**config.mk**
```make
export PLATFORM = asap7
export DESIGN_NAME = rob_commit_flat
export DESIGN_NICKNAME = d
export VERILOG_FILES = /design/src/rtl/rob_pkg.sv /design/src/rtl/rob_commit_if.sv /design/src/rtl/rob_commit.sv /design/src/flat_wrapper.sv
export SDC_FILE = /design/constraint.sdc
export NUM_CORES = 1
export LEC_CHECK = 0
export BUFFER_PORTS_ARGS = -buffer_cell BUFx2_ASAP7_75t_R
export CAP_MARGIN = 20
export CORE_MARGIN = 2
export CORE_UTILIZATION = 35
export CORNER = TC
export DETAILED_ROUTE_END_ITERATION = 16
export SLEW_MARGIN = 15
export SYNTH_ARGS = -nofsm -noshare
export SYNTH_HDL_FRONTEND = slang
export SYNTH_SLANG_ARGS = --single-unit
```
**constraint.sdc**
```tcl
# times in ps, capacitances in fF
create_clock -name clk -period 350 [get_ports clk]
set_input_delay 17.5 -clock clk [delete_from_list [all_inputs] [get_ports clk]]
set_output_delay 17.5 -clock clk [all_outputs]
set_load 2 [all_outputs]
```
**src/rtl/rob_pkg.sv**
```systemverilog
`default_nettype none
// ============================================================================
// Package  : exception / rob_pkg
// Brief    : Exception flags plus ROB entry, pointer and commit-stage types
// Revision : 1.0
// ============================================================================
package exception;
    typedef struct packed {
        logic bus_error;
        logic overflow;
        logic breakpoint;
        logic syscall;
        logic misaligned_store;
        logic misaligned_load;
        logic misaligned_fetch;
        logic illegal_instr;
    } exception_t;
endpackage

package rob_pkg;
    localparam int ROB_IDX_W = 4;
    localparam int AREG_W    = 5;
    localparam int PREG_W    = 6;

    typedef logic [ROB_IDX_W:0]  rob_ptr_t;
    typedef logic [AREG_W-1:0]   areg_addr_t;
    typedef logic [PREG_W-1:0]   preg_addr_t;
    typedef logic [31:0]         word_t;

    typedef struct packed {
        logic                  complete;
        exception::exception_t exception;
        areg_addr_t            areg;
        preg_addr_t            preg;
        preg_addr_t            opreg;
        word_t                 pc;
    } entry_t;

    typedef enum logic [1:0] {
        NORMAL  = 2'd0,
        FLUSH   = 2'd1,
        RECOVER = 2'd2
    } commit_state_t;

    typedef struct packed {
        logic       valid;
        areg_addr_t areg;
        preg_addr_t preg;
        word_t      pc;
    } retire_req_t;

    typedef struct packed {
        logic       valid;
        preg_addr_t preg;
    } free_req_t;

    function automatic logic has_exception(input exception::exception_t e);
        return |e;
    endfunction
endpackage
`default_nettype wire

```
**src/rtl/rob_commit_if.sv**
```systemverilog
`default_nettype none
// ============================================================================
// Interface : rob_commit_if
// Brief     : Commit stage <-> ROB table / rename / fetch-redirect signals
// Revision  : 1.0
// ============================================================================
interface rob_commit_if;
    import rob_pkg::*;

    rob_ptr_t              tail_ptr;
    entry_t                head_entry;
    rob_ptr_t              head_ptr;
    logic                  retire_valid;
    areg_addr_t            retire_areg;
    preg_addr_t            retire_preg;
    word_t                 retire_pc;
    logic                  free_valid;
    preg_addr_t            free_preg;
    logic                  free_ready;
    logic                  flush;
    word_t                 flush_pc;
    exception::exception_t flush_exception;
    logic                  recover_done;
    logic [31:0]           commit_cnt;

    // master: the commit stage itself
    modport master (
        input  tail_ptr, head_entry, free_ready, recover_done,
        output head_ptr, retire_valid, retire_areg, retire_preg, retire_pc,
               free_valid, free_preg, flush, flush_pc, flush_exception, commit_cnt
    );

    // slave: ROB table, rename/free-list and fetch side
    modport slave (
        output tail_ptr, head_entry, free_ready, recover_done,
        input  head_ptr, retire_valid, retire_areg, retire_preg, retire_pc,
               free_valid, free_preg, flush, flush_pc, flush_exception, commit_cnt
    );
endinterface
`default_nettype wire

```
**src/rtl/rob_commit.sv**
```systemverilog
`default_nettype none
// ============================================================================
// Module   : rob_commit
// Brief    : In-order ROB retire stage with exception flush/recover sequencing
// Revision : 1.0
// ============================================================================
module rob_commit
    import rob_pkg::*;
#(
    parameter int ROB_TABLE_SIZE = ROB_IDX_W
) (
    input  wire          clk,
    input  wire          resetn,
    rob_commit_if.master bus
);
    localparam int c_PTR_W = ROB_TABLE_SIZE + 1;

    commit_state_t         state_q, state_d;
    rob_ptr_t              head_ptr_q, head_ptr_d;
    logic [31:0]           commit_cnt_q, commit_cnt_d;
    logic                  flush_q, flush_d;
    word_t                 flush_pc_q, flush_pc_d;
    exception::exception_t flush_exc_q, flush_exc_d;

    retire_req_t           w_retire;
    free_req_t             w_free;
    logic                  w_empty;
    logic                  w_exc;
    logic                  w_needs_free;
    logic                  w_retiring;

    always_comb begin
        w_empty      = (head_ptr_q == bus.tail_ptr);
        w_exc        = has_exception(bus.head_entry.exception);
        w_needs_free = (bus.head_entry.areg != '0);

        state_d      = state_q;
        head_ptr_d   = head_ptr_q;
        commit_cnt_d = commit_cnt_q;
        flush_d      = 1'b0;
        flush_pc_d   = flush_pc_q;
        flush_exc_d  = flush_exc_q;
        w_retiring   = 1'b0;

        case (state_q)
            NORMAL: begin
                if (!w_empty && bus.head_entry.complete) begin
                    if (w_exc) begin
                        // flush_q is therefore high for exactly the FLUSH cycle
                        flush_d     = 1'b1;
                        flush_pc_d  = bus.head_entry.pc;
                        flush_exc_d = bus.head_entry.exception;
                        state_d     = FLUSH;
                    end else if (bus.free_ready || !w_needs_free) begin
                        w_retiring   = 1'b1;
                        head_ptr_d   = rob_ptr_t'(head_ptr_q + c_PTR_W'(1));
                        commit_cnt_d = commit_cnt_q + 32'd1;
                    end
                end
            end
            FLUSH: begin
                head_ptr_d = '0;
                state_d    = RECOVER;
            end
            RECOVER: begin
                if (bus.recover_done) begin
                    state_d = NORMAL;
                end
            end
            default: begin
                state_d = NORMAL;
            end
        endcase

        // areg 0 has no architectural mapping, so it retires silently
        w_retire.valid = w_retiring && w_needs_free;
        w_retire.areg  = bus.head_entry.areg;
        w_retire.preg  = bus.head_entry.preg;
        w_retire.pc    = bus.head_entry.pc;
        w_free.valid   = w_retiring && w_needs_free;
        w_free.preg    = bus.head_entry.opreg;
    end

    always_ff @(posedge clk or negedge resetn) begin
        if (!resetn) begin
            state_q      <= NORMAL;
            head_ptr_q   <= '0;
            commit_cnt_q <= '0;
            flush_q      <= 1'b0;
            flush_pc_q   <= '0;
            flush_exc_q  <= '0;
        end else begin
            state_q      <= state_d;
            head_ptr_q   <= head_ptr_d;
            commit_cnt_q <= commit_cnt_d;
            flush_q      <= flush_d;
            flush_pc_q   <= flush_pc_d;
            flush_exc_q  <= flush_exc_d;
        end
    end

    assign bus.head_ptr        = head_ptr_q;
    assign bus.retire_valid    = w_retire.valid;
    assign bus.retire_areg     = w_retire.areg;
    assign bus.retire_preg     = w_retire.preg;
    assign bus.retire_pc       = w_retire.pc;
    assign bus.free_valid      = w_free.valid;
    assign bus.free_preg       = w_free.preg;
    assign bus.flush           = flush_q;
    assign bus.flush_pc        = flush_pc_q;
    assign bus.flush_exception = flush_exc_q;
    assign bus.commit_cnt      = commit_cnt_q;
endmodule
`default_nettype wire

```
**src/flat_wrapper.sv**
```systemverilog
// flat-port wrapper written by rule: the top's interface ports become plain ports
module rob_commit_flat import rob_pkg::*;
#(
    parameter int ROB_TABLE_SIZE = ROB_IDX_W
)
  (clk, resetn, bus_tail_ptr, bus_head_entry, bus_free_ready, bus_recover_done, bus_head_ptr, bus_retire_valid, bus_retire_areg, bus_retire_preg, bus_retire_pc, bus_free_valid, bus_free_preg, bus_flush, bus_flush_pc, bus_flush_exception, bus_commit_cnt);
  rob_commit_if bus_i ();
  input  wire clk;
  input  wire resetn;
  input wire logic [$bits(bus_i.tail_ptr)-1:0] bus_tail_ptr;
  input wire logic [$bits(bus_i.head_entry)-1:0] bus_head_entry;
  input wire logic [$bits(bus_i.free_ready)-1:0] bus_free_ready;
  input wire logic [$bits(bus_i.recover_done)-1:0] bus_recover_done;
  output wire logic [$bits(bus_i.head_ptr)-1:0] bus_head_ptr;
  output wire logic [$bits(bus_i.retire_valid)-1:0] bus_retire_valid;
  output wire logic [$bits(bus_i.retire_areg)-1:0] bus_retire_areg;
  output wire logic [$bits(bus_i.retire_preg)-1:0] bus_retire_preg;
  output wire logic [$bits(bus_i.retire_pc)-1:0] bus_retire_pc;
  output wire logic [$bits(bus_i.free_valid)-1:0] bus_free_valid;
  output wire logic [$bits(bus_i.free_preg)-1:0] bus_free_preg;
  output wire logic [$bits(bus_i.flush)-1:0] bus_flush;
  output wire logic [$bits(bus_i.flush_pc)-1:0] bus_flush_pc;
  output wire logic [$bits(bus_i.flush_exception)-1:0] bus_flush_exception;
  output wire logic [$bits(bus_i.commit_cnt)-1:0] bus_commit_cnt;
  assign bus_i.tail_ptr = bus_tail_ptr;
  assign bus_i.head_entry = bus_head_entry;
  assign bus_i.free_ready = bus_free_ready;
  assign bus_i.recover_done = bus_recover_done;
  assign bus_head_ptr = bus_i.head_ptr;
  assign bus_retire_valid = bus_i.retire_valid;
  assign bus_retire_areg = bus_i.retire_areg;
  assign bus_retire_preg = bus_i.retire_preg;
  assign bus_retire_pc = bus_i.retire_pc;
  assign bus_free_valid = bus_i.free_valid;
  assign bus_free_preg = bus_i.free_preg;
  assign bus_flush = bus_i.flush;
  assign bus_flush_pc = bus_i.flush_pc;
  assign bus_flush_exception = bus_i.flush_exception;
  assign bus_commit_cnt = bus_i.commit_cnt;
  rob_commit #(.ROB_TABLE_SIZE(ROB_TABLE_SIZE)) u_core (.clk(clk), .resetn(resetn), .bus(bus_i));
endmodule
```
======== Yosys cells after proc, flatten, opt, wreduce, memory -nomap -nowiden ========
Index checks and enable logic that the tools add are counted.
word-level totals
  register bits ........................... 80
  bits of input ports ..................... 67
  output and inout bits ................... 129
  logic and storage cells ................. 52
cells by class
  add/sub/neg operators ................... 2
  eq/ne operators ......................... 8
  muxes and demuxes ....................... 15
  bitwise operators ....................... 1
  reduce and logical (&&, ||, !) cells .... 13
operators by type and width
  kind                   count
  $add 32x1->32 const B  1
  $mux 5                 3
  $pmux 5 s2             1
  $reduce_and 4->1       2
  $reduce_or 8->1        1
  $mux 1                 7
  $mux 2                 3
  $ne 2x1->1 const B     3
  $pmux 2 s3             1
  $reduce_and 3->1       2
  $add 5x1->5 const B    1
  $eq 5x5->1             1
  $reduce_bool 5->1      1
  $ne 2x2->1 const B     2
  $eq 2x1->1 const B     1
  $eq 2x2->1 const B     1
  $logic_and 1x1->1      2
  $logic_not 1->1        2
  $logic_not 2->1        1
  $reduce_bool 2->1      1
  $logic_or 1x1->1       1
  $not 1->1              1

======== Depth between registers and ports, before layout ========
Gate-level depths: netlist (run 1).
  depth in word-level cells ............... 8
  gate-level depth with buffers ........... 8
  gate-level depth less buffers ........... 5

======== Least setup slack after synthesis (run 1) ========
Ideal clock, no wire load.
  kind .................................... flip-flop to flip-flop
  start ................................... reg u_core.commit_cnt_q[3], in the netlist u_core.bus.commit_cnt[3]
  end ..................................... reg u_core.commit_cnt_q[28], in the netlist u_core.bus.commit_cnt[28]
  library setup time ...................... 27.1 ps
  arrival ................................. 291.0 ps
  required time ........................... 322.9 ps
  path slack .............................. 31.9 ps
  cell stages (with the launch flop) ...... 7
  path buffers ............................ 1
  period minus slack after synthesis ...... 318.1 ps
  cell sequence ........................... DFFASRHQNx1 OR4x1 OR4x1 BUFx6f OR3x2 OR5x1 XNOR2x1
on the way
  word-level cells in the longest chain between the ends .. 1
ends and longest elaborated chain
  what                    line              RTL
  start, declared         rob_commit.sv:20  logic [31:0] commit_cnt_q, commit_cnt_d;
  start signal, assigned  rob_commit.sv:95  commit_cnt_q <= commit_cnt_d;
  $add 32x1->32           rob_commit.sv:57  commit_cnt_d = commit_cnt_q + 32'd1;
No other way between the ends.
A chain may end at the register's enable or synchronous reset.

======== Worst setup path after layout (run 1) ========
  start ................................... reg u_core.head_ptr_q[2], in the netlist u_core.bus.head_ptr[2]
  end ..................................... reg u_core.commit_cnt_q[17], in the netlist u_core.bus.commit_cnt[17]
on the way
  word-level cells in the longest chain between the ends .. 4
ends and longest elaborated chain
  what                               line              RTL
  start, declared                    rob_commit.sv:19  rob_ptr_t head_ptr_q, head_ptr_d;
  start signal, assigned             rob_commit.sv:94  head_ptr_q <= head_ptr_d;
  $eq 5x5->1                         rob_commit.sv:33  w_empty = (head_ptr_q == bus.tail_ptr);
  $logic_not 1->1                    rob_commit.sv:47  if (!w_empty && bus.head_entry.complete) begin
  $logic_and 1x1->1                  rob_commit.sv:47
  $reduce_and 4->1 (no source line)  --
No other way between the ends.

==> report_table.html, run 1 <==
<table>
<tr><th>Metric</th><th>Value</th></tr>
<tr><th colspan="2">Layout</th></tr>
<tr><td>Final layout net count</td><td>792</td></tr>
<tr><td>Ratio of cells with drive above 1 in the final layout</td><td>45.3%</td></tr>
<tr><td>Inserted Diodes</td><td>0</td></tr>
<tr><td>Layout overhead on the synthesized area</td><td>36.8%</td></tr>
<tr><td>Most frequent cells in the layout</td><td>BUFx2, INVx1, DFFASRHQNx1, TIEHIx1, NOR2x1</td></tr>
<tr><td>Fill cell instance count of the final layout</td><td>870</td></tr>
<tr><td>Most common cell after layout, fill and taps aside</td><td>BUFx2</td></tr>
<tr><th colspan="2">Floorplan</th></tr>
<tr><td>Core footprint</td><td>171 um2</td></tr>
<tr><td>Die boundary width</td><td>17.3 um</td></tr>
<tr><td>Effective utilization at floorplan</td><td>36.1%</td></tr>
<tr><td>Overall die area</td><td>298 um2</td></tr>
<tr><td>Die Height</td><td>17.3 um</td></tr>
<tr><td>Placement Rows</td><td>48</td></tr>
<tr><td>Number of primary I/O pins</td><td>196</td></tr>
<tr><th colspan="2">CTS</th></tr>
<tr><td>Max Buffers Root-to-Sink</td><td>2</td></tr>
<tr><td>CTS buffer count</td><td>9</td></tr>
<tr><td>Quantity of gates resized following cts</td><td>0</td></tr>
<tr><td>TritonCTS clock tree</td><td>built</td></tr>
<tr><td>Register clock-pin slew on the reported worst setup and hold paths</td><td>24 ps</td></tr>
<tr><td>Maximum level of the CTS H-tree</td><td>3</td></tr>
<tr><td># clock sinks</td><td>80</td></tr>
<tr><td>Latest clock arrival within the worst-skew pair</td><td>64 ps</td></tr>
<tr><td>Cell chosen for the clock root</td><td>BUFx4</td></tr>
<tr><th colspan="2">Global route</th></tr>
<tr><td>Wire length of the first global-routing pass</td><td>2.52 mm</td></tr>
<tr><td>Global-route usage over all layers</td><td>6.59%</td></tr>
<tr><td>Global route total overflow</td><td>0</td></tr>
<tr><td>Maximum number of pins on one net before global-route repair</td><td>42</td></tr>
<tr><td>Number of global-route vias before repair</td><td>4,568</td></tr>
<tr><th colspan="2">STA</th></tr>
<tr><td>Maximum clock rate</td><td>3.06 GHz</td></tr>
<tr><td>Rel. slew slack</td><td>39.2%</td></tr>
<tr><td>Max-slew violation count</td><td>0</td></tr>
<tr><td>Clock Skews</td><td>4.14 ps</td></tr>
<tr><td>Post-layout worst setup margin</td><td>23.3 ps</td></tr>
<tr><td>Post-Route Hold Slack</td><td>4.24 ps</td></tr>
<tr><td>Total negative slack for setup checks</td><td>0 ps</td></tr>
<tr><td>Final setup violation count</td><td>0</td></tr>
<tr><td>Setup repair after global routing missed its margin</td><td>false</td></tr>
<tr><td>Hold violation count in the final report</td><td>0</td></tr>
<tr><td>Time the worst path needs with I/O delays and setup</td><td>327 ps</td></tr>
<tr><td>Final clock period utilization by the worst path</td><td>93.3%</td></tr>
<tr><td>Tightest Pin Transition</td><td>194 ps</td></tr>
<tr><th colspan="2">Yosys</th></tr>
<tr><td>Count of different cell masters after synthesis</td><td>28</td></tr>
<tr><td>Warnings from Yosys</td><td>1</td></tr>
<tr><td>Sequential cell area fraction in the yosys report</td><td>49.3%</td></tr>
<tr><td>Library cell occupying the most area in the post-synthesis netlist</td><td>DFFASRHQNx1</td></tr>
<tr><td>Fraction of post-synthesis cell area in the top cell type by area</td><td>49.3%</td></tr>
<tr><td>Synth Area per Inst</td><td>0.142 um2</td></tr>
<tr><td>Syn Inst Count</td><td>435</td></tr>
<tr><td>Post-synthesis instance area</td><td>61.6 um2</td></tr>
<tr><td>Register bit count reported by yosys</td><td>80</td></tr>
<tr><td>Top area cells in the synthesized netlist</td><td>DFFASRHQNx1, XNOR2x2, NOR2x1</td></tr>
<tr><th colspan="2">Worst setup path</th></tr>
<tr><td>Sequence of cells on the critical path</td><td>XOR2x2 -&gt; AND5x1 -&gt; OR4x1 -&gt; BUFx6f -&gt; OR5x1 -&gt; XNOR2x2</td></tr>
<tr><td>Kind of end point of the critical path</td><td>flop</td></tr>
<tr><td>Worst reg2reg setup slack</td><td>23 ps</td></tr>
<tr><td>CP Launch Type</td><td>flop</td></tr>
<tr><td>Largest fanout on the critical path</td><td>24</td></tr>
<tr><td>Critical path type</td><td>flop to flop</td></tr>
<tr><td>Slowest-stage cell, CP</td><td>DFFASRHQNx1</td></tr>
<tr><td>Endpoint of the lowest-slack register-to-register path</td><td>u_core.bus.commit_cnt[17]$_DFFE_PN0P_</td></tr>
<tr><td>CP Launch Point</td><td>u_core.bus.head_ptr[2]$_DFFE_PN0P_</td></tr>
<tr><td>Depth of the worst register-to-register path</td><td>6</td></tr>
<tr><td>Worst reg2reg path startpoint</td><td>u_core.bus.head_ptr[2]$_DFFE_PN0P_</td></tr>
<tr><td>Worst setup endpoint</td><td>u_core.bus.commit_cnt[17]$_DFFE_PN0P_</td></tr>
<tr><td>Arrival time worst endpoint</td><td>374 ps</td></tr>
<tr><td>Highest cell delay on the worst timing path</td><td>81 ps</td></tr>
<tr><td>Required arrival time at the worst endpoint</td><td>397 ps</td></tr>
<tr><th colspan="2">Routing</th></tr>
<tr><td>Initial DRC Count</td><td>128</td></tr>
<tr><td>Count of unresolved DRC violations after routing</td><td>0</td></tr>
<tr><td>Drt first pass iters</td><td>2</td></tr>
<tr><td>Via density</td><td>5.83</td></tr>
<tr><td>Via total after detailed routing</td><td>4,809</td></tr>
<tr><td>WL final</td><td>1.63 mm</td></tr>
<tr><td>Wire length per cell after detailed routing</td><td>1.97 um</td></tr>
<tr><td>Number of nets with antenna violations after detailed routing</td><td>0</td></tr>
<tr><th colspan="2">Power</th></tr>
<tr><td>Max IR drop VDD</td><td>2850 uV</td></tr>
<tr><td>PD cells</td><td>10,900 nW/um2</td></tr>
<tr><td>Total leakage power</td><td>61.6 nW</td></tr>
<tr><th colspan="2">Hold path</th></tr>
<tr><td>Hold WC Path Type</td><td>input port to flop</td></tr>
<tr><th colspan="2">Outcome</th></tr>
<tr><td>Status</td><td>finished clean</td></tr>
<tr><th colspan="2">Placed design</th></tr>
<tr><td>Setup slack after placement</td><td>29.5 ps</td></tr>
<tr><td>Routability congestion estimate from global placement</td><td>0.561</td></tr>
<tr><td>I/O Buffers</td><td>171</td></tr>
<tr><td>Dpl hpwl</td><td>1.26 mm</td></tr>
<tr><th colspan="2">Job</th></tr>
<tr><td>Number of max-cap violations</td><td>0</td></tr>
</table>
[logic make-up after synthesis]
family	count (synthesis)	synth area share, %
AND/OR/NAND/NOR	116	17.8
flip-flops	80	49.3
other	1	0.0710
AO/OA/AOI/OAI	50	7.72
buffers and inverters	147	14.3
XOR/XNOR	41	10.9
[state kept, by name, summed over array words and instances (netlist names)]
register / count
u_core.bus.commit_cnt: 32
u_core.bus.flush_pc: 32
u_core.bus.flush_exception: 8
u_core.bus.head_ptr: 5
u_core.state_q: 2
u_core.bus.flush: 1
[layer usage]
metal | track usage, % | share of wire [%] | vias to the layer above | wire, um
M3 | 11.1 | 40 | 355 | 658
M5 | 3.25 | 7.1 | 2 | 115
M1 | - | - | 1804 | -
M7 | 0 | 0 | - | 0
M4 | 3.40 | 14 | 103 | 225
M2 | 14.9 | 39 | 2545 | 629
M6 | 0.0205 | 0 | 0 | 0
[cell type report]
type,instances,area (um2),share of cell area [%]
clock inverters,1,0.0875,0.104
flip-flops and latches,80,30.3,36.0
repair buffers,266,19.8,23.5
clock buffers,14,1.75,2.08
tie cells,80,3.50,4.15
multi-input cells,207,22.4,26.6
inverters,81,3.54,4.21
well taps,96,2.80,3.32
[how the worst min path moves through the flow]
stage | to | start | depth (start not counted) | slack (ps)
finish | u_core.state_q[1]$_DFFE_PN0P_ | bus_recover_done | 5 | 4
floorplan | u_core.bus.commit_cnt[0]$_DFFE_PN0P_ | resetn | 0 | -4
global route | u_core.state_q[1]$_DFFE_PN0P_ | bus_recover_done | 5 | 1
global placement | bus_free_preg[1] | bus_head_entry[33] | 0 | 35
detailed placement | bus_free_preg[1] | bus_head_entry[33] | 0 | 35
CTS | u_core.bus.flush_pc[26]$_DFFE_PN0P_ | resetn | 2 | 0.1
[metrics by stage]
step | util (%) | instances | instance area, um2 | power, W
final | 49.3 | 825 | 84.2 | 0.000915
after floorplan | - | 514 | 65.0 | 0.000611
after CTS | 49.3 | 824 | 84.2 | 0.000923
after detailed placement | 44.6 | 725 | 76.2 | 0.000725
after global placement | 44.6 | 725 | 76.2 | 0.000722
after global routing | 49.3 | 825 | 84.2 | 0.000955
[power by group]
group | total, W | internal (W) | switching [W]
combinational | 0.000368 | 0.000176 | 0.000191
clock | 0.000183 | 0.0000932 | 0.0000902
sequential | 0.000364 | 0.000313 | 0.0000515
[critical path, delay by kind of cell (launching register included)]
kind	cells	cell delay, ps
XOR/XNOR	2	69
flip-flops	1	81
AND/OR/NAND/NOR	3	126
buffers and inverters	1	28
[cells in the mapped netlist]
cell type	count
INVx1	81
DFFASRHQNx1	80
BUFx2	55
NOR2x1	46
AO21x1	40
XNOR2x2	28
OR4x1	21
OR3x1	17
OR5x1	10
XNOR2x1	8
AND2x2	6
BUFx3	5
XOR2x2	5
BUFx6f	4
OAI21x1	4
AND4x1	3
NAND2x1	3
OR2x2	3
AND3x1	2
AOI211x1	2
BUFx4f	2
OA211x2	2
OA21x2	2
OR3x2	2
AND5x1	1
NAND3x1	1
OR4x2	1
TIEHIx1	1
[repair_timing]
action / CTS / global route
hold buffers: 84 / 1
hold endpoints to repair: 81 / 1
setup buffers: 0 / 0
(Power assumes the default switching activity.)
==> run 2: changes to the inputs <==
--- a/config.mk
+++ b/config.mk
@@ -13,2 +13,3 @@
 export DETAILED_ROUTE_END_ITERATION = 16
+export MAX_ROUTING_LAYER = M5
 export SLEW_MARGIN = 15
--- a/constraint.sdc
+++ b/constraint.sdc
@@ -4,2 +4,2 @@
 set_output_delay 17.5 -clock clk [all_outputs]
-set_load 2 [all_outputs]
+set_load 10 [all_outputs]
==> run 2 against run 1 <==
Effect of this change: maximum frequency is 3.1% lower; setup slack worse by 10 ps; core utilization stayed put; critical endpoint is now bus_retire_valid.
==> report_table.html, run 2 (same netlist as run 1, synthesis figures left out) <==
<table>
<tr><th>Metric</th><th>Value</th></tr>
<tr><th colspan="2">Outcome</th></tr>
<tr><td>Status</td><td>finished clean</td></tr>
<tr><th colspan="2">STA</th></tr>
<tr><td>Hold violation count in the final report</td><td>0 (unchanged)</td></tr>
<tr><td>Total negative slack for setup checks</td><td>0 ps (unchanged)</td></tr>
<tr><td>Post-layout worst setup margin</td><td>12.9 ps (-10.3 ps)</td></tr>
<tr><td>Maximum clock rate</td><td>2.97 GHz (-3.1%)</td></tr>
<tr><td>Time the worst path needs with I/O delays and setup</td><td>337 ps (+10.3 ps)</td></tr>
<tr><td>Max-slew violation count</td><td>0 (unchanged)</td></tr>
<tr><td>Final clock period utilization by the worst path</td><td>96.3% (+3.0 points)</td></tr>
<tr><td>Final setup violation count</td><td>0 (unchanged)</td></tr>
<tr><td>Tightest Pin Transition</td><td>194 ps (-0.106 ps)</td></tr>
<tr><td>Setup repair after global routing missed its margin</td><td>false</td></tr>
<tr><td>Clock Skews</td><td>4.11 ps (-0.0300 ps)</td></tr>
<tr><td>Rel. slew slack</td><td>39.3% (about the same)</td></tr>
<tr><th colspan="2">CTS</th></tr>
<tr><td>Max Buffers Root-to-Sink</td><td>2 (unchanged)</td></tr>
<tr><td>TritonCTS clock tree</td><td>built</td></tr>
<tr><td>Maximum level of the CTS H-tree</td><td>3 (unchanged)</td></tr>
<tr><td>CTS buffer count</td><td>9 (unchanged)</td></tr>
<tr><td># clock sinks</td><td>80 (unchanged)</td></tr>
<tr><td>Cell chosen for the clock root</td><td>BUFx4</td></tr>
<tr><td>Register clock-pin slew on the reported worst setup and hold paths</td><td>25 ps (about the same)</td></tr>
<tr><td>Latest clock arrival within the worst-skew pair</td><td>64 ps (about the same)</td></tr>
<tr><td>Quantity of gates resized following cts</td><td>0 (unchanged)</td></tr>
<tr><th colspan="2">Routing</th></tr>
<tr><td>Number of nets with antenna violations after detailed routing</td><td>0 (unchanged)</td></tr>
<tr><td>WL final</td><td>1.63 mm (+0.12%)</td></tr>
<tr><td>Via total after detailed routing</td><td>4,727 (-1.7%)</td></tr>
<tr><td>Wire length per cell after detailed routing</td><td>1.98 um (+0.12%)</td></tr>
<tr><td>Initial DRC Count</td><td>91 (-29%)</td></tr>
<tr><td>Count of unresolved DRC violations after routing</td><td>0 (unchanged)</td></tr>
<tr><td>Drt first pass iters</td><td>4 (+2)</td></tr>
<tr><td>Via density</td><td>5.73 (-1.7%)</td></tr>
<tr><th colspan="2">Layout</th></tr>
<tr><td>Layout overhead on the synthesized area</td><td>36.8% (unchanged)</td></tr>
<tr><td>Inserted Diodes</td><td>0 (unchanged)</td></tr>
<tr><td>Most frequent cells in the layout</td><td>BUFx2, INVx1, DFFASRHQNx1, TIEHIx1, NOR2x1</td></tr>
<tr><td>Most common cell after layout, fill and taps aside</td><td>BUFx2</td></tr>
<tr><td>Final layout net count</td><td>791 (-0.13%)</td></tr>
<tr><td>Ratio of cells with drive above 1 in the final layout</td><td>45.3% (unchanged)</td></tr>
<tr><th colspan="2">Placed design</th></tr>
<tr><td>Setup slack after placement</td><td>28.7 ps (-0.863 ps)</td></tr>
<tr><td>Dpl hpwl</td><td>1.27 mm (+0.24%)</td></tr>
<tr><td>I/O Buffers</td><td>171 (unchanged)</td></tr>
<tr><td>Routability congestion estimate from global placement</td><td>0.611 (+8.9%)</td></tr>
<tr><th colspan="2">Floorplan</th></tr>
<tr><td>Die boundary width</td><td>17.3 um (unchanged)</td></tr>
<tr><td>Number of primary I/O pins</td><td>196 (unchanged)</td></tr>
<tr><td>Core footprint</td><td>171 um2 (unchanged)</td></tr>
<tr><td>Overall die area</td><td>298 um2 (unchanged)</td></tr>
<tr><td>Die Height</td><td>17.3 um (unchanged)</td></tr>
<tr><td>Effective utilization at floorplan</td><td>36.1% (unchanged)</td></tr>
<tr><td>Placement Rows</td><td>48 (unchanged)</td></tr>
<tr><th colspan="2">Power</th></tr>
<tr><td>Total leakage power</td><td>61.6 nW (unchanged)</td></tr>
<tr><td>Max IR drop VDD</td><td>3340 uV (+17%)</td></tr>
<tr><td>PD cells</td><td>13,700 nW/um2 (+26%)</td></tr>
<tr><th colspan="2">Worst setup path</th></tr>
<tr><td>Critical path type</td><td>flop to output pin</td></tr>
<tr><td>Largest fanout on the critical path</td><td>5 (-79%)</td></tr>
<tr><td>Endpoint of the lowest-slack register-to-register path</td><td>u_core.bus.commit_cnt[17]$_DFFE_PN0P_</td></tr>
<tr><td>Worst reg2reg setup slack</td><td>19 ps (-4 ps)</td></tr>
<tr><td>CP Launch Type</td><td>flop</td></tr>
<tr><td>Highest cell delay on the worst timing path</td><td>82 ps (about the same)</td></tr>
<tr><td>Slowest-stage cell, CP</td><td>DFFASRHQNx1</td></tr>
<tr><td>Required arrival time at the worst endpoint</td><td>333 ps (-64 ps)</td></tr>
<tr><td>Sequence of cells on the critical path</td><td>XOR2x2 -&gt; AND5x1 -&gt; NOR2x1 -&gt; AND3x1 -&gt; BUFx2</td></tr>
<tr><td>Arrival time worst endpoint</td><td>320 ps (-54 ps)</td></tr>
<tr><td>Kind of end point of the critical path</td><td>output pin</td></tr>
<tr><td>Depth of the worst register-to-register path</td><td>6 (unchanged)</td></tr>
<tr><td>Worst reg2reg path startpoint</td><td>u_core.bus.head_ptr[2]$_DFFE_PN0P_</td></tr>
<tr><th colspan="2">Global route</th></tr>
<tr><td>Global route total overflow</td><td>0 (unchanged)</td></tr>
<tr><td>Global-route usage over all layers</td><td>8.48% (+1.9 points)</td></tr>
<tr><td>Wire length of the first global-routing pass</td><td>2.49 mm (-1.2%)</td></tr>
<tr><td>Number of global-route vias before repair</td><td>4,627 (+1.3%)</td></tr>
<tr><td>Maximum number of pins on one net before global-route repair</td><td>42 (unchanged)</td></tr>
<tr><th colspan="2">Hold path</th></tr>
<tr><td>Hold WC Path Type</td><td>input port to async pin</td></tr>
<tr><th colspan="2">Job</th></tr>
<tr><td>Number of max-cap violations</td><td>0 (unchanged)</td></tr>
</table>
==> run 2: cell types whose count changed in the layout (fill, tap and decap cells not counted) <==
| cell | previous run | this run |
|---|---|---|
| BUFx10 | 3 | 2 |
| BUFx2 | 257 | 255 |
| BUFx8 | 2 | 3 |
| INVx4 | 1 | 3 |
==> run 2: worst max-delay path, delay by kind of cell (launching register included) <==
family | cells | cell delay, ps
and+or+nand+nor | 3 | 92
buffers and inverters | 1 | 37
DFF | 1 | 82
xor gates and xnor gates | 1 | 43
==> run 2: layout make-up <==
cell class | instances | area [um2]
inverters | 81 | 3.54
multi-input cells | 207 | 22.4
well taps | 96 | 2.80
fillers | 872 | 86.5
clock inverters | 3 | 0.262
tie cells | 80 | 3.50
flip-flops and latches | 80 | 30.3
clock buffers | 13 | 1.65
repair buffers | 265 | 19.8
==> run 2: routing by layer <==
layer	global-route usage, %	vias up	wire length, um
M1	-	1803	-
M2	13.8	2481	598
M3	11.3	334	673
M4	4.04	109	241
M5	3.25	0	117
M6	-	0	0
M7	-	-	0
==> run 2: how the worst max path moves through the flow <==
stage,from,endpoint
after global placement,u_core.bus.head_ptr[2]$_DFFE_PN0P_,u_core.bus.commit_cnt[6]$_DFFE_PN0P_
after CTS,u_core.bus.head_ptr[2]$_DFFE_PN0P_,bus_retire_valid
after floorplan,u_core.bus.commit_cnt[3]$_DFFE_PN0P_,u_core.bus.commit_cnt[26]$_DFFE_PN0P_
after detailed placement,u_core.bus.head_ptr[2]$_DFFE_PN0P_,u_core.bus.commit_cnt[17]$_DFFE_PN0P_
final,u_core.bus.head_ptr[2]$_DFFE_PN0P_,bus_retire_valid
after global routing,u_core.bus.head_ptr[2]$_DFFE_PN0P_,bus_retire_valid
==> run 2: report_power, final <==
part	switching (W)	internal (W)
Combinational	0.000423	0.000179
Clock	0.0000953	0.0000907
Sequential	0.0000521	0.000313
==> run 2: timing repair <==
item                      CTS  global route
hold buffers               84             0
setup buffers               0             0
hold endpoints to repair   81             0
==> run 2: stage by stage <==
step	total power (W)	instances	util, %	hold WS [ps]	area, um2
final	0.00115	825	49.3	0.155	84.2
after global routing	0.00119	825	49.3	0.276	84.2
after CTS	0.00116	825	49.3	0.0759	84.2
after detailed placement	0.000960	725	44.6	35.2	76.2
after global placement	0.000958	725	44.6	35.2	76.2
after floorplan	0.000852	514	-	-3.66	65.0
==> run 3: changes to the inputs <==
- clock period: 350 -> 345 ps (I/O delays scaled with it)
==> run 3 against run 2 <==
Effect of this change: clock-buffer cell count down 2; critical path depth increased by 1; sequential share of layout area fell by 0.16 points; combinational power increased by 1%; final cell count increased by 0.97%.
==> report_table.html, run 3 (same netlist as run 1, synthesis figures left out) <==
<table>
<tr><th>Metric</th><th>Value</th></tr>
<tr><th colspan="2">Worst setup path</th></tr>
<tr><td>Worst reg2reg setup slack</td><td>18 ps (-2 ps)</td></tr>
<tr><td>Largest fanout on the critical path</td><td>21 (+16)</td></tr>
<tr><td>Arrival time worst endpoint</td><td>374 ps (+54 ps)</td></tr>
<tr><td>Kind of end point of the critical path</td><td>flop</td></tr>
<tr><td>Worst reg2reg path startpoint</td><td>u_core.bus.head_ptr[3]$_DFFE_PN0P_</td></tr>
<tr><td>Buffers plus inverters on the worst setup path</td><td>1 (unchanged)</td></tr>
<tr><td>Sequence of cells on the critical path</td><td>XNOR2x2 -&gt; OR5x1 -&gt; AND4x1 -&gt; BUFx3 -&gt; NOR2x1 -&gt; AO21x1</td></tr>
<tr><td>Depth of the worst register-to-register path</td><td>6 (unchanged)</td></tr>
<tr><td>Endpoint of the lowest-slack register-to-register path</td><td>u_core.bus.flush_pc[20]$_DFFE_PN0P_</td></tr>
<tr><td>CP Launch Type</td><td>flop</td></tr>
<tr><td>Highest cell delay on the worst timing path</td><td>74 ps (-8 ps)</td></tr>
<tr><td>Required arrival time at the worst endpoint</td><td>391 ps (+59 ps)</td></tr>
<tr><td>Slowest-stage cell, CP</td><td>DFFASRHQNx1</td></tr>
<tr><td>Critical path type</td><td>flop to flop</td></tr>
<tr><td>CP top delay family</td><td>simple AND/OR/NAND/NOR gates</td></tr>
<tr><td>Stages on worst setup path</td><td>6 (+1)</td></tr>
<tr><th colspan="2">Power</th></tr>
<tr><td>Max IR drop VDD</td><td>3960 uV (+18%)</td></tr>
<tr><td>Internal Dissipation</td><td>0.000578 W (-0.71%)</td></tr>
<tr><td>Sw Share</td><td>50.2% (+0.73 points)</td></tr>
<tr><td>PD cells</td><td>13,700 nW/um2 (+0.29%)</td></tr>
<tr><td>Share of power burned in the clock network</td><td>15.6% (-0.5 points)</td></tr>
<tr><td>Final Power</td><td>0.00116 W (+0.74%)</td></tr>
<tr><td>Combinational cell fraction of total power</td><td>52.5% (+0.3 points)</td></tr>
<tr><td>Switching power of the nets</td><td>0.000583 W (+2.2%)</td></tr>
<tr><td>Sequential fraction of design power</td><td>31.9% (+0.3 points)</td></tr>
<tr><td>Total leakage power</td><td>62.0 nW (+0.61%)</td></tr>
<tr><th colspan="2">Routing</th></tr>
<tr><td>Via density</td><td>5.70 (-0.52%)</td></tr>
<tr><td>WL final</td><td>1.63 mm (about the same)</td></tr>
<tr><td>M4 wire length</td><td>204 um (-15%)</td></tr>
<tr><td>Drt first pass iters</td><td>2 (-2)</td></tr>
<tr><td>Number of nets with antenna violations after detailed routing</td><td>0 (unchanged)</td></tr>
<tr><td>Wire length per cell after detailed routing</td><td>1.96 um (-0.90%)</td></tr>
<tr><td>Initial DRC Count</td><td>62 (-32%)</td></tr>
<tr><td>Count of unresolved DRC violations after routing</td><td>0 (unchanged)</td></tr>
<tr><td>Via total after detailed routing</td><td>4,748 (+0.44%)</td></tr>
<tr><td>Amount of wire on M3 after detailed routing</td><td>693 um (+3.0%)</td></tr>
<tr><td>Wire length on M2</td><td>622 um (+4.0%)</td></tr>
<tr><th colspan="2">Hold path</th></tr>
<tr><td>Hold Path Origin</td><td>bus_head_entry[52]</td></tr>
<tr><td>Hold WC Path Type</td><td>input port to flop</td></tr>
<tr><td>Min-Delay Path Depth</td><td>4</td></tr>
<tr><td>Worst-case hold path end point</td><td>u_core.bus.flush_exception[3]$_DFFE_PN0P_</td></tr>
<tr><th colspan="2">STA</th></tr>
<tr><td>Final clock period utilization by the worst path</td><td>94.9%</td></tr>
<tr><td>Max-slew violation count</td><td>0 (unchanged)</td></tr>
<tr><td>Rel. slew slack</td><td>53.6% (+14 points)</td></tr>
<tr><td>Hold violation count in the final report</td><td>0 (unchanged)</td></tr>
<tr><td>Maximum clock rate</td><td>3.06 GHz</td></tr>
<tr><td>Tightest Pin Transition</td><td>148 ps (-45.9 ps)</td></tr>
<tr><td>Clock Skews</td><td>4.43 ps (+0.317 ps)</td></tr>
<tr><td>Final setup violation count</td><td>0 (unchanged)</td></tr>
<tr><td>Total negative slack for setup checks</td><td>0 ps (unchanged)</td></tr>
<tr><td>Setup repair after global routing missed its margin</td><td>false</td></tr>
<tr><td>Post-layout worst setup margin</td><td>17.7 ps (+4.80 ps)</td></tr>
<tr><td>Time the worst path needs with I/O delays and setup</td><td>327 ps</td></tr>
<tr><th colspan="2">Floorplan</th></tr>
<tr><td>Number of primary I/O pins</td><td>196 (unchanged)</td></tr>
<tr><td>Die Height</td><td>17.3 um (unchanged)</td></tr>
<tr><td>Core footprint</td><td>171 um2 (unchanged)</td></tr>
<tr><td>Die boundary width</td><td>17.3 um (unchanged)</td></tr>
<tr><td>Effective utilization at floorplan</td><td>36.1% (unchanged)</td></tr>
<tr><td>Placement Rows</td><td>48 (unchanged)</td></tr>
<tr><td>Overall die area</td><td>298 um2 (unchanged)</td></tr>
<tr><th colspan="2">CTS</th></tr>
<tr><td>Cell chosen for the clock root</td><td>BUFx4</td></tr>
<tr><td>Max Buffers Root-to-Sink</td><td>2 (unchanged)</td></tr>
<tr><td># clock sinks</td><td>80 (unchanged)</td></tr>
<tr><td>CTS buffer count</td><td>9 (unchanged)</td></tr>
<tr><td>Hold buffers post-CTS</td><td>85 (+1.2%)</td></tr>
<tr><td>Latest clock arrival within the worst-skew pair</td><td>64 ps (about the same)</td></tr>
<tr><td>Number of buffers inserted by post-CTS setup repair</td><td>0 (unchanged)</td></tr>
<tr><td>Register clock-pin slew on the reported worst setup and hold paths</td><td>27 ps (+2 ps)</td></tr>
<tr><td>Maximum level of the CTS H-tree</td><td>3 (unchanged)</td></tr>
<tr><td>Quantity of gates resized following cts</td><td>0 (unchanged)</td></tr>
<tr><td>TritonCTS clock tree</td><td>built</td></tr>
<tr><th colspan="2">Global route</th></tr>
<tr><td>Global-route usage over all layers</td><td>8.44% (-0.046 points)</td></tr>
<tr><td>Wire length of the first global-routing pass</td><td>2.46 mm (-1.4%)</td></tr>
<tr><td>Number of global-route vias before repair</td><td>4,518 (-2.4%)</td></tr>
<tr><td>Maximum number of pins on one net before global-route repair</td><td>81 (+93%)</td></tr>
<tr><td>Global route total overflow</td><td>0 (unchanged)</td></tr>
<tr><th colspan="2">Placed design</th></tr>
<tr><td>I/O Buffers</td><td>171 (unchanged)</td></tr>
<tr><td>Setup slack after placement</td><td>22.3 ps (-6.36 ps)</td></tr>
<tr><td>Dpl hpwl</td><td>1.26 mm (-0.79%)</td></tr>
<tr><td>Routability congestion estimate from global placement</td><td>0.643 (+5.2%)</td></tr>
<tr><th colspan="2">Job</th></tr>
<tr><td>Number of max-cap violations</td><td>0 (unchanged)</td></tr>
<tr><th colspan="2">Layout</th></tr>
<tr><td>Fill cell instance count of the final layout</td><td>900 (+3.2%)</td></tr>
<tr><td>Final design utilization</td><td>49.5% (+0.22 points)</td></tr>
<tr><td>Most common cell after layout, fill and taps aside</td><td>BUFx2</td></tr>
<tr><td>Ratio of cells with drive above 1 in the final layout</td><td>45.9% (+0.59 points)</td></tr>
<tr><td>Inserted Diodes</td><td>0 (unchanged)</td></tr>
<tr><td>Final layout net count</td><td>799 (+1.0%)</td></tr>
<tr><td>Layout overhead on the synthesized area</td><td>37.4%</td></tr>
<tr><td>Most frequent cells in the layout</td><td>BUFx2, INVx1, DFFASRHQNx1, TIEHIx1, NOR2x1</td></tr>
<tr><th colspan="2">Outcome</th></tr>
<tr><td>Status</td><td>finished clean</td></tr>
</table>
## run 3: changes by cell type in the layout (fill, tap and decap cells not counted)
cell and change:
INVx3 +2, BUFx8 -3, BUFx3 +4, BUFx2 +5
INVx5 +1, INVx4 -2, INVx6 +1
## run 3: layout make-up
| class | instances | area, um2 | area share [%] |
|---|---|---|---|
| clock buffers | 11 | 1.33 | 1.57 |
| clock inverters | 5 | 0.452 | 0.534 |
| inverters | 81 | 3.54 | 4.19 |
| multi-input cells | 207 | 22.4 | 26.5 |
| flip-flops and latches | 80 | 30.3 | 35.8 |
| well taps | 96 | 2.80 | 3.31 |
| tie cells | 80 | 3.50 | 4.14 |
| repair buffers | 273 | 20.3 | 24.0 |
## run 3: worst max path at each step
stage / end / from / slack [ps]
after floorplan: u_core.bus.commit_cnt[26]$_DFFE_PN0P_ / u_core.bus.commit_cnt[3]$_DFFE_PN0P_ / 28
after global placement: u_core.bus.flush_pc[19]$_DFFE_PN0P_ / u_core.bus.head_ptr[3]$_DFFE_PN0P_ / 31
after detailed placement: u_core.bus.flush_pc[20]$_DFFE_PN0P_ / u_core.bus.head_ptr[3]$_DFFE_PN0P_ / 22
after CTS: bus_free_valid / u_core.bus.head_ptr[3]$_DFFE_PN0P_ / 14
after global routing: bus_free_valid / u_core.bus.head_ptr[3]$_DFFE_PN0P_ / 5
final: u_core.bus.flush_pc[20]$_DFFE_PN0P_ / u_core.bus.head_ptr[3]$_DFFE_PN0P_ / 18
## run 3: stage by stage
| step | cells | hold WS, ps | cell area (um2) |
|---|---|---|---|
| final | 833 | 4.74 | 84.6 |
| after global routing | 833 | 0.348 | 84.6 |
| after CTS | 829 | 0.226 | 84.3 |
| after detailed placement | 728 | 34.7 | 76.3 |
| after global placement | 728 | 34.7 | 76.3 |
| after floorplan | 514 | -3.91 | 65.0 |
## run 3: metal layers
layer | global-route usage (%) | share of wire (%)
M2 | 14.1 | 38
M5 | 3.03 | 6.9
M6 | - | 0
M4 | 3.39 | 13
M7 | - | 0
M3 | 11.5 | 42
## run 3: power groups by stage
stage / Sequential [W] / Combinational [W] / Clock, W
final: 0.000371 / 0.000610 / 0.000181
after detailed placement: 0.000378 / 0.000596 / 0
after global routing: 0.000375 / 0.000631 / 0.000194
after CTS: 0.000371 / 0.000613 / 0.000185
after global placement: 0.000378 / 0.000594 / 0
after floorplan: 0.000371 / 0.000493 / 0
## run 3: worst reg2reg max path: stages (launching register included)
cell and delay, ps:
DFFASRHQNx1 74, XNOR2x2 42, OR5x1 60, AND4x1 46, BUFx3 49, NOR2x1 21, AO21x1 19
